**src/rtl/cnt_seg_pkg.sv**
```systemverilog
// rtl/cnt_seg_pkg.sv - shared types and constants for the counter display path
// Contents: FSM state encoding, active-low 7-segment codes (gfedcba),
// digit index constants and a BCD-to-segment encoder.
package cnt_seg_pkg;

  typedef enum logic [1:0] {
    IDLE  = 2'd0,
    SHIFT = 2'd1,
    LOAD  = 2'd2
  } state_e;

  localparam logic [6:0] SEG_0     = 7'b1000000;
  localparam logic [6:0] SEG_1     = 7'b1111001;
  localparam logic [6:0] SEG_2     = 7'b0100100;
  localparam logic [6:0] SEG_3     = 7'b0110000;
  localparam logic [6:0] SEG_4     = 7'b0011001;
  localparam logic [6:0] SEG_5     = 7'b0010010;
  localparam logic [6:0] SEG_6     = 7'b0000010;
  localparam logic [6:0] SEG_7     = 7'b1111000;
  localparam logic [6:0] SEG_8     = 7'b0000000;
  localparam logic [6:0] SEG_9     = 7'b0010000;
  localparam logic [6:0] SEG_DASH  = 7'b0111111;
  localparam logic [6:0] SEG_BLANK = 7'b1111111;

  localparam logic [1:0] DIG_ONES = 2'd0;
  localparam logic [1:0] DIG_TENS = 2'd1;
  localparam logic [1:0] DIG_HUND = 2'd2;
  localparam logic [1:0] DIG_OVF  = 2'd3;

  function automatic logic [6:0] seg_encode(input logic [3:0] d);
    logic [6:0] s;
    case (d)
      4'd0:    s = SEG_0;
      4'd1:    s = SEG_1;
      4'd2:    s = SEG_2;
      4'd3:    s = SEG_3;
      4'd4:    s = SEG_4;
      4'd5:    s = SEG_5;
      4'd6:    s = SEG_6;
      4'd7:    s = SEG_7;
      4'd8:    s = SEG_8;
      4'd9:    s = SEG_9;
      default: s = SEG_BLANK;
    endcase
    return s;
  endfunction

endpackage

```
**src/rtl/bin2bcd_seq.sv**
```systemverilog
// rtl/bin2bcd_seq.sv - sequential 8-bit binary to 3-digit BCD (shift/add-3)
// Ports: clk, _areset (async, active-high), start (accepted in IDLE),
// bin[7:0] value to convert, busy (high from accept through LOAD),
// done (one-cycle pulse while in LOAD), hund/tens/ones BCD result.
module bin2bcd_seq
  import cnt_seg_pkg::*;
(
  input  logic       clk,
  input  logic       _areset,
  input  logic       start,
  input  logic [7:0] bin,
  output logic       busy,
  output logic       done,
  output logic [3:0] hund,
  output logic [3:0] tens,
  output logic [3:0] ones
);

  state_e      state_q;
  logic [7:0]  bin_q;
  logic [11:0] bcd_q;
  logic [2:0]  cnt_q;
  logic        busy_q;
  logic        done_q;

  logic [11:0] adj_d;
  logic [19:0] shift_d;

  // Correct each nibble before the shift so it never leaves the 0..9 range.
  always_comb begin
    adj_d = bcd_q;
    if (bcd_q[3:0]  >= 4'd5) adj_d[3:0]  = bcd_q[3:0]  + 4'd3;
    if (bcd_q[7:4]  >= 4'd5) adj_d[7:4]  = bcd_q[7:4]  + 4'd3;
    if (bcd_q[11:8] >= 4'd5) adj_d[11:8] = bcd_q[11:8] + 4'd3;
    shift_d = {adj_d, bin_q} << 1;
  end

  always_ff @(posedge clk or posedge _areset) begin
    if (_areset) begin
      state_q <= IDLE;
      bin_q   <= '0;
      bcd_q   <= '0;
      cnt_q   <= '0;
      busy_q  <= 1'b0;
      done_q  <= 1'b0;
    end else begin
      done_q <= 1'b0;
      case (state_q)
        IDLE: begin
          if (start) begin
            bin_q   <= bin;
            bcd_q   <= '0;
            cnt_q   <= '0;
            busy_q  <= 1'b1;
            state_q <= SHIFT;
          end
        end
        SHIFT: begin
          bcd_q <= shift_d[19:8];
          bin_q <= shift_d[7:0];
          cnt_q <= cnt_q + 3'd1;
          if (cnt_q == 3'd7) begin
            state_q <= LOAD;
            done_q  <= 1'b1;
          end
        end
        LOAD: begin
          busy_q  <= 1'b0;
          state_q <= IDLE;
        end
        default: state_q <= IDLE;
      endcase
    end
  end

  assign busy = busy_q;
  assign done = done_q;
  assign hund = bcd_q[11:8];
  assign tens = bcd_q[7:4];
  assign ones = bcd_q[3:0];

endmodule

```
**src/rtl/cnt_seg_scan.sv**
```systemverilog
// rtl/cnt_seg_scan.sv - counter value capture, BCD conversion and 4-digit 7-seg scan
// Ports: clk, _areset (async, active-high), sample strobe, dcout[7:0] and
// overflow captured on an accepted sample, busy while converting,
// an[3:0] active-low digit enables (0=ones,1=tens,2=hundreds,3=overflow),
// seg[6:0] active-low {g,f,e,d,c,b,a}.
// Option macro: CNT_SEG_BLANK_LZ_EN blanks leading zeros on hundreds/tens.
module cnt_seg_scan
  import cnt_seg_pkg::*;
#(
  parameter int SCAN_DIV = 1024,
  parameter int DIV_W    = 10
) (
  input  logic       clk,
  input  logic       _areset,
  input  logic       sample,
  input  logic [7:0] dcout,
  input  logic       overflow,
  output logic       busy,
  output logic [3:0] an,
  output logic [6:0] seg
);

  logic       conv_busy;
  logic       conv_done;
  logic [3:0] conv_hund;
  logic [3:0] conv_tens;
  logic [3:0] conv_ones;
  logic       start;

  // Strobes arriving mid-conversion are dropped, not queued.
  assign start = sample & ~conv_busy;

  bin2bcd_seq u_conv (
    .clk     (clk),
    ._areset (_areset),
    .start   (start),
    .bin     (dcout),
    .busy    (conv_busy),
    .done    (conv_done),
    .hund    (conv_hund),
    .tens    (conv_tens),
    .ones    (conv_ones)
  );

  logic             ov_q;
  logic [3:0]       hund_q;
  logic [3:0]       tens_q;
  logic [3:0]       ones_q;
  logic             ov_disp_q;
  logic [DIV_W-1:0] presc_q;
  logic [DIV_W-1:0] presc_d;
  logic [1:0]       idx_q;
  logic [1:0]       idx_d;
  logic [3:0]       an_q;
  logic [6:0]       seg_q;
  logic [6:0]       seg_d;

  always_comb begin
    presc_d = presc_q + DIV_W'(1);
    idx_d   = idx_q;
    if (presc_q == DIV_W'(SCAN_DIV - 1)) begin
      presc_d = '0;
      idx_d   = idx_q + 2'd1;
    end

    seg_d = SEG_BLANK;
    case (idx_q)
      DIG_ONES: seg_d = seg_encode(ones_q);
      DIG_TENS: begin
        seg_d = seg_encode(tens_q);
`ifdef CNT_SEG_BLANK_LZ_EN
        if (hund_q == 4'd0 && tens_q == 4'd0) seg_d = SEG_BLANK;
`endif
      end
      DIG_HUND: begin
        seg_d = seg_encode(hund_q);
`ifdef CNT_SEG_BLANK_LZ_EN
        if (hund_q == 4'd0) seg_d = SEG_BLANK;
`endif
      end
      DIG_OVF:  seg_d = ov_disp_q ? SEG_DASH : SEG_BLANK;
      default:  seg_d = SEG_BLANK;
    endcase
  end

  always_ff @(posedge clk or posedge _areset) begin
    if (_areset) begin
      ov_q      <= 1'b0;
      hund_q    <= '0;
      tens_q    <= '0;
      ones_q    <= '0;
      ov_disp_q <= 1'b0;
      presc_q   <= '0;
      idx_q     <= '0;
      an_q      <= 4'b1111;
      seg_q     <= SEG_BLANK;
    end else begin
      if (start) ov_q <= overflow;
      // Display only changes once the full conversion is done.
      if (conv_done) begin
        hund_q    <= conv_hund;
        tens_q    <= conv_tens;
        ones_q    <= conv_ones;
        ov_disp_q <= ov_q;
      end
      presc_q <= presc_d;
      idx_q   <= idx_d;
      // an and seg come from the same index in the same cycle.
      an_q    <= ~(4'b0001 << idx_q);
      seg_q   <= seg_d;
    end
  end

  assign busy = conv_busy;
  assign an   = an_q;
  assign seg  = seg_q;

endmodule

```
**config.mk**
```make
export PLATFORM = asap7
export DESIGN_NAME = cnt_seg_scan
export DESIGN_NICKNAME = d
export VERILOG_FILES = /design/src/rtl/cnt_seg_pkg.sv /design/src/rtl/bin2bcd_seq.sv /design/src/rtl/cnt_seg_scan.sv
export SDC_FILE = /design/constraint.sdc
export NUM_CORES = 1
export LEC_CHECK = 0
export ABC_AREA = 1
export BUFFER_PORTS_ARGS = -buffer_cell BUFx2_ASAP7_75t_R
export CORE_UTILIZATION = 42
export CORNER = BC
export CTS_CLUSTER_DIAMETER = 10
export CTS_CLUSTER_SIZE = 12
export DETAILED_ROUTE_END_ITERATION = 6
export SETUP_SLACK_MARGIN = 10.0
export SLEW_MARGIN = 30
export SYNTH_ARGS = -nofsm -noshare
export SYNTH_HDL_FRONTEND = slang
export SYNTH_SLANG_ARGS = --single-unit
export TNS_END_PERCENT = 10
```
**constraint.sdc**
```tcl
# times in ps, capacitances in fF
create_clock -name clk -period 210 [get_ports clk]
set_input_delay 42 -clock clk [delete_from_list [all_inputs] [get_ports clk]]
set_output_delay 42 -clock clk [all_outputs]
set_load 2 [all_outputs]
```
==> results of run 1 <==
## cell families after synthesis
logic type | count (synthesis) | synth area share, %
AND/OR/NAND/NOR | 111 | 21.8
AO/OA/AOI/OAI | 92 | 19.1
buffers and inverters | 67 | 7.50
flip-flops | 64 | 47.6
XOR/XNOR | 12 | 3.81
other | 1 | 0.0859
## final timing paths
kind                            depth (start not counted)                end
min in group asynchronous                               2              an[1]
worst max-delay path                                    2               busy
worst min register to register                          1    u_conv.bcd_q[6]
worst max register to register                          5    u_conv.bin_q[4]
max in group asynchronous                               3  u_conv.state_q[0]
worst min-delay path                                    2    u_conv.bin_q[0]
## where the power goes
group,switching [W],internal [W],total (W)
sequential,0.000179,0.000625,0.000804
clock,0.000158,0.000267,0.000425
combinational,0.000561,0.000467,0.00103
## state kept, by name, indices dropped and copies added, names as in the netlist, 2 cells and up
signal / flops
an: 4
hund_q: 4
idx_q: 2
ones_q: 4
presc_q: 10
seg: 7
tens_q: 4
u_conv.bcd_q: 12
u_conv.bin_q: 8
u_conv.cnt_q: 3
u_conv.state_q: 2
## stage by stage
stage	instance area, sq um	total power, W	std cells	util (%)
floorplan	53.7	0.00178	410	-
global placement	57.0	0.00184	507	48.2
detailed placement	57.0	0.00185	507	48.2
CTS	59.3	0.00227	523	50.0
global route	59.3	0.00235	523	50.0
finish	59.3	0.00226	523	50.0
## layer usage
layer / vias up / routed length, microns / track usage [%]
M7: - / 0 / 0
M6: 0 / 0 / 0
M5: 0 / 17 / 2.13
M1: 1231 / - / -
M4: 20 / 40 / 2.11
M2: 1696 / 300 / 12.8
M3: 78 / 380 / 12.2
## worst max-delay path, cell delays in order (launching register included)
cell	delay, ps
DFFASRHQNx1	51
INVx1	14
BUFx2	17
## cells in the final DEF (no fill, tap or decap), types with 5 or more instances in the layout
cell and instances:
INVx1 48, AO21x1 32, AO21x2 8, NOR2x2 5, OAI21x1 12, XOR2x2 11, AO32x1 6, NAND3x1 5
AND3x1 11, BUFx4 9, NAND2x1 23, OAI22x1 5, NOR2x1 45, DFFASRHQNx1 64, OA21x2 15, AND2x2 7
AOI21x1 10, BUFx2 24, TIEHIx1 64
## area by class of cell
cell class | count | area share [%]
flip-flops and latches | 64 | 40.9
multi-input cells | 215 | 38.5
tie cells | 64 | 4.72
inverters | 57 | 4.63
well taps | 80 | 3.94
clock buffers | 16 | 3.74
repair buffers | 27 | 3.52
==> qor.txt, run 1 <==
Outcome: finished, final reports clean
Drc violations: 0
Initial Util: 43.0%
Post-route setup slack: 40.6 ps
Least-Margin Pin Slew: 88.4 ps
Clk_skew: 2.35 ps
CTS tree: built
Total Routing Usage GR: 5.94%
CP startpoint kind: register
Clock Latency Late Sink: 45 ps
Leak: 27.2 nW
RSZ-0062 raised after global routing: false
Hold_buf cts: 0
Row cnt: 40
Hold_sp: dcout[0]
Area growth, synth to finish: 16.3%
Vias in the first global route: 2888
Post-synth cell types: 35
Commonest cells post-synth: 64 x DFFASRHQNx1, 49 x INVx1, 45 x NOR2x1, 32 x AO21x1, 23 x NAND2x1
Die area: 169 sq um
Fillers: 645
Final ANT Viol Nets: 0
Crit path kind: register to output pin
Final setup viols: 0
Yosys warning count: 1
Via density: 5.78
Setup_tns: 0 ps
Fin crit share: 80.7%
Count of clock tree sinks: 64
Root buf cell: BUFx4
Core Area: 118 sq um
Largest net degree at the start of global routing: 36
CTS max path bufs: 2
Peak Freq: 5900 MHz
DRT iter0 DRCs: 65
Post-CTS Resized: 0
Final Critical Period: 169 ps
Reg2Reg Setup Slack: 46 ps
Reg area: 24.3 sq um
Die width: 13.0 microns
Netlist Area Pre-Place: 50.9 sq um
Slew margin rel.: 72.4%
Critical Path RT: 168 ps
DP Worst Slack: 50.3 ps
Crit Path Max Fanout: 4
Avg Inst Size Synth: 0.147 sq um
Yosys top cell area share: 47.6%
Diode count: 0
Dominant cells by area after synthesis: DFFASRHQNx1 48%, NOR2x1 7.7%, AO21x1 5.5%
First-pass GRT wire length: 1.29 mm
PwrDens: 38100 nW/um^2
Area of the multi-input gates: 22.8 sq um
Max VDD drop: 11.9 mV
# port buffers: 23
Share of layout cells above drive strength 1: 23.9%
DP HPWL: 571 microns
CP arrival: 127 ps
# nets final: 450
Top cell type by total area after synthesis: DFFASRHQNx1
Drt wl/cell: 1.41 microns
DRT Wirelength: 739 microns
Slew Limit Fails: 0
Count leader, synth: DFFASRHQNx1
Crit path from: u_conv.busy
Ys flop type: DFFASRHQNx1
Post-synthesis cell count: 347
Final Hold Fails: 0
Grt ovf: 0
Hold WS: 7.82 ps
Reg2reg start: u_conv.busy
# IOs: 24
Post-CTS Setup Bufs: 0
Max-capacitance violation count: 0
Die H: 13.0 microns
Vias post-DR: 3025
TritonRoute pass-1 iters: 2
Placer's final routability congestion estimate: 0.495
CP Capture Type: output pin
CTS clk-pin slew, worst paths: 15 ps
Async S/R FF share, synth: 100%
Number of synthesized register bits: 64
Worst min path class: input pin to register
Htree depth: 3
Register area share after synthesis: 47.6%
CTS Buf Count: 9
Note: power is estimated with default switching activity, not from simulation.
==> run 2: changes to the inputs <==
- clock period: 210 -> 150 ps (I/O delays scaled with it)
==> run 2 against run 1 <==
Against the previous run: worst setup slack worse by 46 ps; register-to-register slack worse by 48 ps; final area up 8.7%; clock power rose by 40%; count of clock-buffer cells in the layout did not move; utilization rose by 4.3 points; sequential share of layout area is 3.3 points lower; sequential power grew 32%; global-route usage increased by 0.39 points; worst hold slack worse by 5.8 ps; the run now ends with negative setup slack unresolved; power grew 52%.
==> qor.txt, run 2 (synthesized netlist as in run 1, its figures left out) <==
Clk_skew: 2.27 ps (-0.0780 ps)
M3 layer usage reported by global route: 13.0% (+0.79 points)
Area growth, synth to finish: 26.4%
CTS clk-pin slew, worst paths: 15 ps (about the same)
M2 usage: 13.5% (+0.73 points)
Final ANT Viol Nets: 0 (unchanged)
Via density: 5.69 (-1.6%)
Post-route setup slack: -5.69 ps (-46.3 ps)
Final setup viols: 3 (+3)
Vias post-DR: 3249 (+7.4%)
CP cell instances: BUFx3 > INVx2 > BUFx3
Largest register FFs: 12 (unchanged)
Biggest regs: u_conv.bcd_q x12, presc_q x10, u_conv.bin_q x8
Final Critical Period: 156 ps
Crit path kind: register to output pin
Fin crit share: 104%
RR Endpoint: idx_q[1]
Placed instance count: 546 (+7.7%)
Share of layout cells above drive strength 1: 33.4% (+9.5 points)
# IOs: 24 (unchanged)
# nets final: 498 (+11%)
Htree depth: 3 (unchanged)
Row cnt: 40 (unchanged)
Vias in the first global route: 3139 (+8.7%)
DRT Wirelength: 790 microns (+6.9%)
TritonRoute pass-1 iters: 3 (+1)
Failing checks: negative setup slack
Slowest cell on the critical path: DFFASRHQNx1
Slew margin rel.: 76.9% (+4.5 points)
Peak Freq: 6420 MHz
GRT M4 Usage: 1.84% (-0.26 points)
RSZ-0062 raised after global routing: true
Drt wl/cell: 1.38 microns (-2.1%)
Gr busiest metal: M2
CTS Buf Count: 9 (unchanged)
DP Worst Slack: -2.39 ps (-52.7 ps)
Total Routing Usage GR: 6.33% (+0.39 points)
Design Power: 0.00343 W (+52%)
Diode count: 0 (unchanged)
Most frequent cells in the layout: 64 x DFFASRHQNx1, 64 x TIEHIx1, 57 x BUFx3
Die width: 13.0 microns (unchanged)
Post-Layout Cell Count: 571 (+9.2%)
CP Capture Type: output pin
Hold WS: 2.00 ps (-5.82 ps)
DRT iter0 DRCs: 56 (-14%)
Worst min path class: input pin to async pin
Final Hold Fails: 0 (unchanged)
Placer's final routability congestion estimate: 0.498 (+0.69%)
Largest Register: u_conv.bcd_q
Crit Path Max Fanout: 2 (-2)
Critical path's most frequent cell: BUFx3
Fillers: 644 (-0.16%)
# port buffers: 23 (unchanged)
Critical Path RT: 120 ps (-48 ps)
Reg2Reg Setup Slack: -1 ps (-48 ps)
Core Area: 118 sq um (unchanged)
Leak: 33.2 nW (+22%)
Outcome: finished, violations left
First-pass GRT wire length: 1.38 mm (+6.8%)
Largest net degree at the start of global routing: 51 (+42%)
CTS max path bufs: 2 (unchanged)
Initial Util: 43.0% (unchanged)
PwrDens: 53300 nW/um^2 (+40%)
CP startpoint kind: register
Die area: 169 sq um (unchanged)
Grt ovf: 0 (unchanged)
Root buf cell: BUFx4
CP arrival: 126 ps (-2 ps)
Least-Margin Pin Slew: 74.1 ps (-14.3 ps)
Count of clock tree sinks: 64 (unchanged)
Crit path from: u_conv.busy
Die H: 13.0 microns (unchanged)
Worst path max stage delay: 44 ps (-7 ps)
CTS tree: built
Clock Latency Late Sink: 46 ps (about the same)
Drc violations: 0 (unchanged)
Max VDD drop: 18.4 mV (+54%)
Worst R2R Path Depth: 6 (+1)
DP HPWL: 600 microns (+5.2%)
Max-capacitance violation count: 0 (unchanged)
Reg2reg start: presc_q[0]
Slew Limit Fails: 0 (unchanged)
Layout Utilization: 54.4% (+4.3 points)
run 2: report_power, final:
part,leakage (nW),total (W),switching [W],internal (W)
registers,7.14,0.00106,0.000187,0.000874
clock network,1.84,0.000593,0.000225,0.000368
logic,24.2,0.00177,0.000917,0.000857
run 2: worst max-delay path by stage:
stage | end | slack (ps) | cells after the start
final | busy | -6 | 3
after global routing | busy | -11 | 3
after CTS | busy | -10 | 3
after detailed placement | idx_q[1] | -2 | 6
after global placement | seg[6] | 0.9 | 5
after floorplan | u_conv.bin_q[1] | -3 | 6
run 2: metrics by stage:
step           area, sq um  setup TNS [ps]
2_1_floorplan         53.7           -16.1
3_3_place_gp          60.6               0
3_5_place_dp          60.6           -5.18
4_1_cts               63.3           -16.2
5_1_grt               64.4           -50.6
6_report              64.4           -8.16
run 2: final cells by class:
type / count / area [sq um] / share of cell area (%)
sequential: 64 / 24.3 / 37.7
clock buffer: 16 / 2.17 / 3.37
multi-input combinational: 215 / 23.3 / 36.2
timing repair buffer: 75 / 6.68 / 10.4
tie: 64 / 2.80 / 4.35
tap: 80 / 2.33 / 3.62
inverter: 57 / 2.84 / 4.42
run 2: layer usage:
metal	wire (microns)	vias up	part of all wire (%)
M1	-	1328	-
M2	306	1797	39
M3	405	104	51
M4	54	20	6.8
M5	25	0	3.2
M6	0	0	0
M7	0	-	0
run 2: timing repair:
| item | 4_1_cts | 5_1_grt |
|---|---|---|
| pin swaps | 13 | 16 |
| hold buffers | 1 | 0 |
| resized for setup | 11 | 19 |
| endpoints found under the hold margin | 1 | 0 |
| setup endpoints to repair | 26 | 45 |
| setup buffers | 3 | 5 |
run 2: worst max-delay path, delay by kind of cell (launching register included):
kind | cells | cell delay [ps]
flip-flops | 1 | 44
buffers and inverters | 3 | 36
==> run 3: changes to the inputs <==
- MAX_ROUTING_LAYER: default -> M5
==> run 3 against run 2 <==
Against the previous run: the run still ends with negative setup slack unresolved; maximum frequency is 0.95% lower; utilization fell by 0.33 points; clock power fell by 21%.
==> qor.txt, run 3 (synthesized netlist as in run 1, its figures left out) <==
Leak: 32.8 nW (-1.1%)
Most frequent cells in the layout: 64 x DFFASRHQNx1, 64 x TIEHIx1, 60 x BUFx3
DRT iter0 DRCs: 51 (-8.9%)
Worst R2R Path Depth: 6 (unchanged)
Slew margin rel.: 76.0% (-0.85 points)
Total Routing Usage GR: 8.12% (+1.8 points)
Row cnt: 40 (unchanged)
Peak Freq: 6360 MHz (-0.95%)
PwrDens: 52000 nW/um^2 (-2.4%)
Reg2Reg Setup Slack: -1 ps (about the same)
Final instance area: 64.0 sq um (-0.61%)
M3 wire length: 401 microns (-0.99%)
Placer's final routability congestion estimate: 0.544 (+9.2%)
CTS clk-pin slew, worst paths: 15 ps (about the same)
Grt ovf: 0 (unchanged)
Worst min path class: input pin to async pin
Share of layout cells above drive strength 1: 33.6% (+0.20 points)
Outcome: finished, violations left
CP startpoint kind: register
# nets final: 501 (+0.60%)
Biggest regs: u_conv.bcd_q x12, presc_q x10, u_conv.bin_q x8
Design Power: 0.00333 W (-3.0%)
# IOs: 24 (unchanged)
Core Area: 118 sq um (unchanged)
Final setup viols: 4 (+1)
Crit Path Max Fanout: 2 (unchanged)
Largest net degree at the start of global routing: 51 (unchanged)
CP arrival: 127 ps (+2 ps)
Post-route setup slack: -7.19 ps (-1.50 ps)
Vias post-DR: 3166 (-2.6%)
Critical Path RT: 120 ps (about the same)
RSZ-0062 raised after global routing: true
Die area: 169 sq um (unchanged)
Largest Register: u_conv.bcd_q
Vias in the first global route: 3095 (-1.4%)
Root buf cell: BUFx4
Htree depth: 3 (unchanged)
Slew Limit Fails: 0 (unchanged)
DRT Wirelength: 777 microns (-1.6%)
TritonRoute pass-1 iters: 3 (unchanged)
Initial Util: 43.0% (unchanged)
Largest register FFs: 12 (unchanged)
RR Endpoint: idx_q[1]
M2 wire length: 323 microns (+5.6%)
DP HPWL: 601 microns (about the same)
Clk_skew: 2.63 ps (+0.353 ps)
Fin crit share: 105% (+1.0 points)
CTS Buf Count: 9 (unchanged)
Area growth, synth to finish: 25.6%
Die H: 13.0 microns (unchanged)
Crit path kind: register to output pin
Final Critical Period: 157 ps (+1.50 ps)
Clock Latency Late Sink: 45 ps (about the same)
Cell Area, Placed: 60.7 sq um (+0.14%)
Final Hold Fails: 0 (unchanged)
# port buffers: 23 (unchanged)
Failing checks: negative setup slack
Reg2reg start: presc_q[1]
Max-capacitance violation count: 0 (unchanged)
CP Capture Type: output pin
M4 routed WL: 32 microns (-41%)
Least-Margin Pin Slew: 76.8 ps (+2.71 ps)
Diode count: 0 (unchanged)
CTS tree: built
Final ANT Viol Nets: 0 (unchanged)
Max VDD drop: 16.8 mV (-8.7%)
Die width: 13.0 microns (unchanged)
First-pass GRT wire length: 1.36 mm (-1.1%)
Drt wl/cell: 1.36 microns (-1.6%)
Drc violations: 0 (unchanged)
CTS max path bufs: 2 (unchanged)
Count of clock tree sinks: 64 (unchanged)
Via density: 5.54 (-2.6%)
==> run 3: cell count changes in the layout (fill, tap and decap cells not counted) <==
cell	delta
BUFx12	-3
BUFx2	-1
INVx3	+1
BUFx3	+3
BUFx8	+1
AND3x4	-1
NOR2x2	+1
NOR2x1	-1
INVx4	-1
AND3x2	+1
==> run 3: critical path, cell delays in order (launching register included) <==
cell and delay, ps:
DFFASRHQNx1 45, BUFx3 18, INVx2 5, BUFx3 13
==> run 3: where the power goes <==
part | total, W | leakage, nW | internal (W) | switching (W)
combinational | 0.00180 | 24.4 | 0.000873 | 0.000924
clock | 0.000466 | 1.26 | 0.000255 | 0.000211
sequential | 0.00106 | 7.14 | 0.000875 | 0.000188
total | 0.00333 | 32.8 | 0.00200 | 0.00132
==> run 3: final cells by class <==
cell class                 count  area (sq um)
clock buffer                  13          1.57
fill                         627          54.4
inverter                      57          2.83
multi-input combinational    215          23.3
sequential                    64          24.3
tap                           80          2.33
tie                           64          2.80
timing repair buffer          78          6.94
==> run 3: worst max-delay path by stage <==
stage,to,cells past startpoint,start
6_report,busy,3,u_conv.busy
5_1_grt,busy,3,u_conv.busy
4_1_cts,busy,3,u_conv.busy
3_5_place_dp,idx_q[1],6,presc_q[0]
3_3_place_gp,seg[6],5,idx_q[0]
2_1_floorplan,u_conv.bin_q[1],6,u_conv.state_q[1]
==> run 3: repair_timing <==
action,4_1_cts,5_1_grt
setup endpoints to repair,22,50
gates resized for setup,11,18
hold endpoints to repair,1,0
hold buffers,1,0
pin swaps,15,21
setup buffers,6,4
==> run 3: metrics by stage <==
stage / cells / hold slack (ps) / worst slack [ps] / setup TNS, ps / util (%)
6_report: 571 / 2.62 / -7.19 / -9.89 / 54.1
4_1_cts: 567 / 2.37 / -7.44 / -15.1 / 53.4
3_3_place_gp: 547 / 37.9 / 0.845 / 0 / 51.2
5_1_grt: 571 / 1.42 / -12.8 / -72.2 / 54.1
2_1_floorplan: 410 / 31.9 / -2.52 / -16.1 / -
3_5_place_dp: 547 / 38.4 / -2.70 / -6.63 / 51.2
==> run 3: routing by layer <==
layer / GRT usage [%] / vias to the layer above / share of wire [%]
M7: - / - / 0
M6: - / 0 / 0
M5: 2.42 / 0 / 2.4
M4: 1.53 / 18 / 4.1
M3: 12.8 / 80 / 52
M2: 13.7 / 1738 / 42
M1: - / 1330 / -
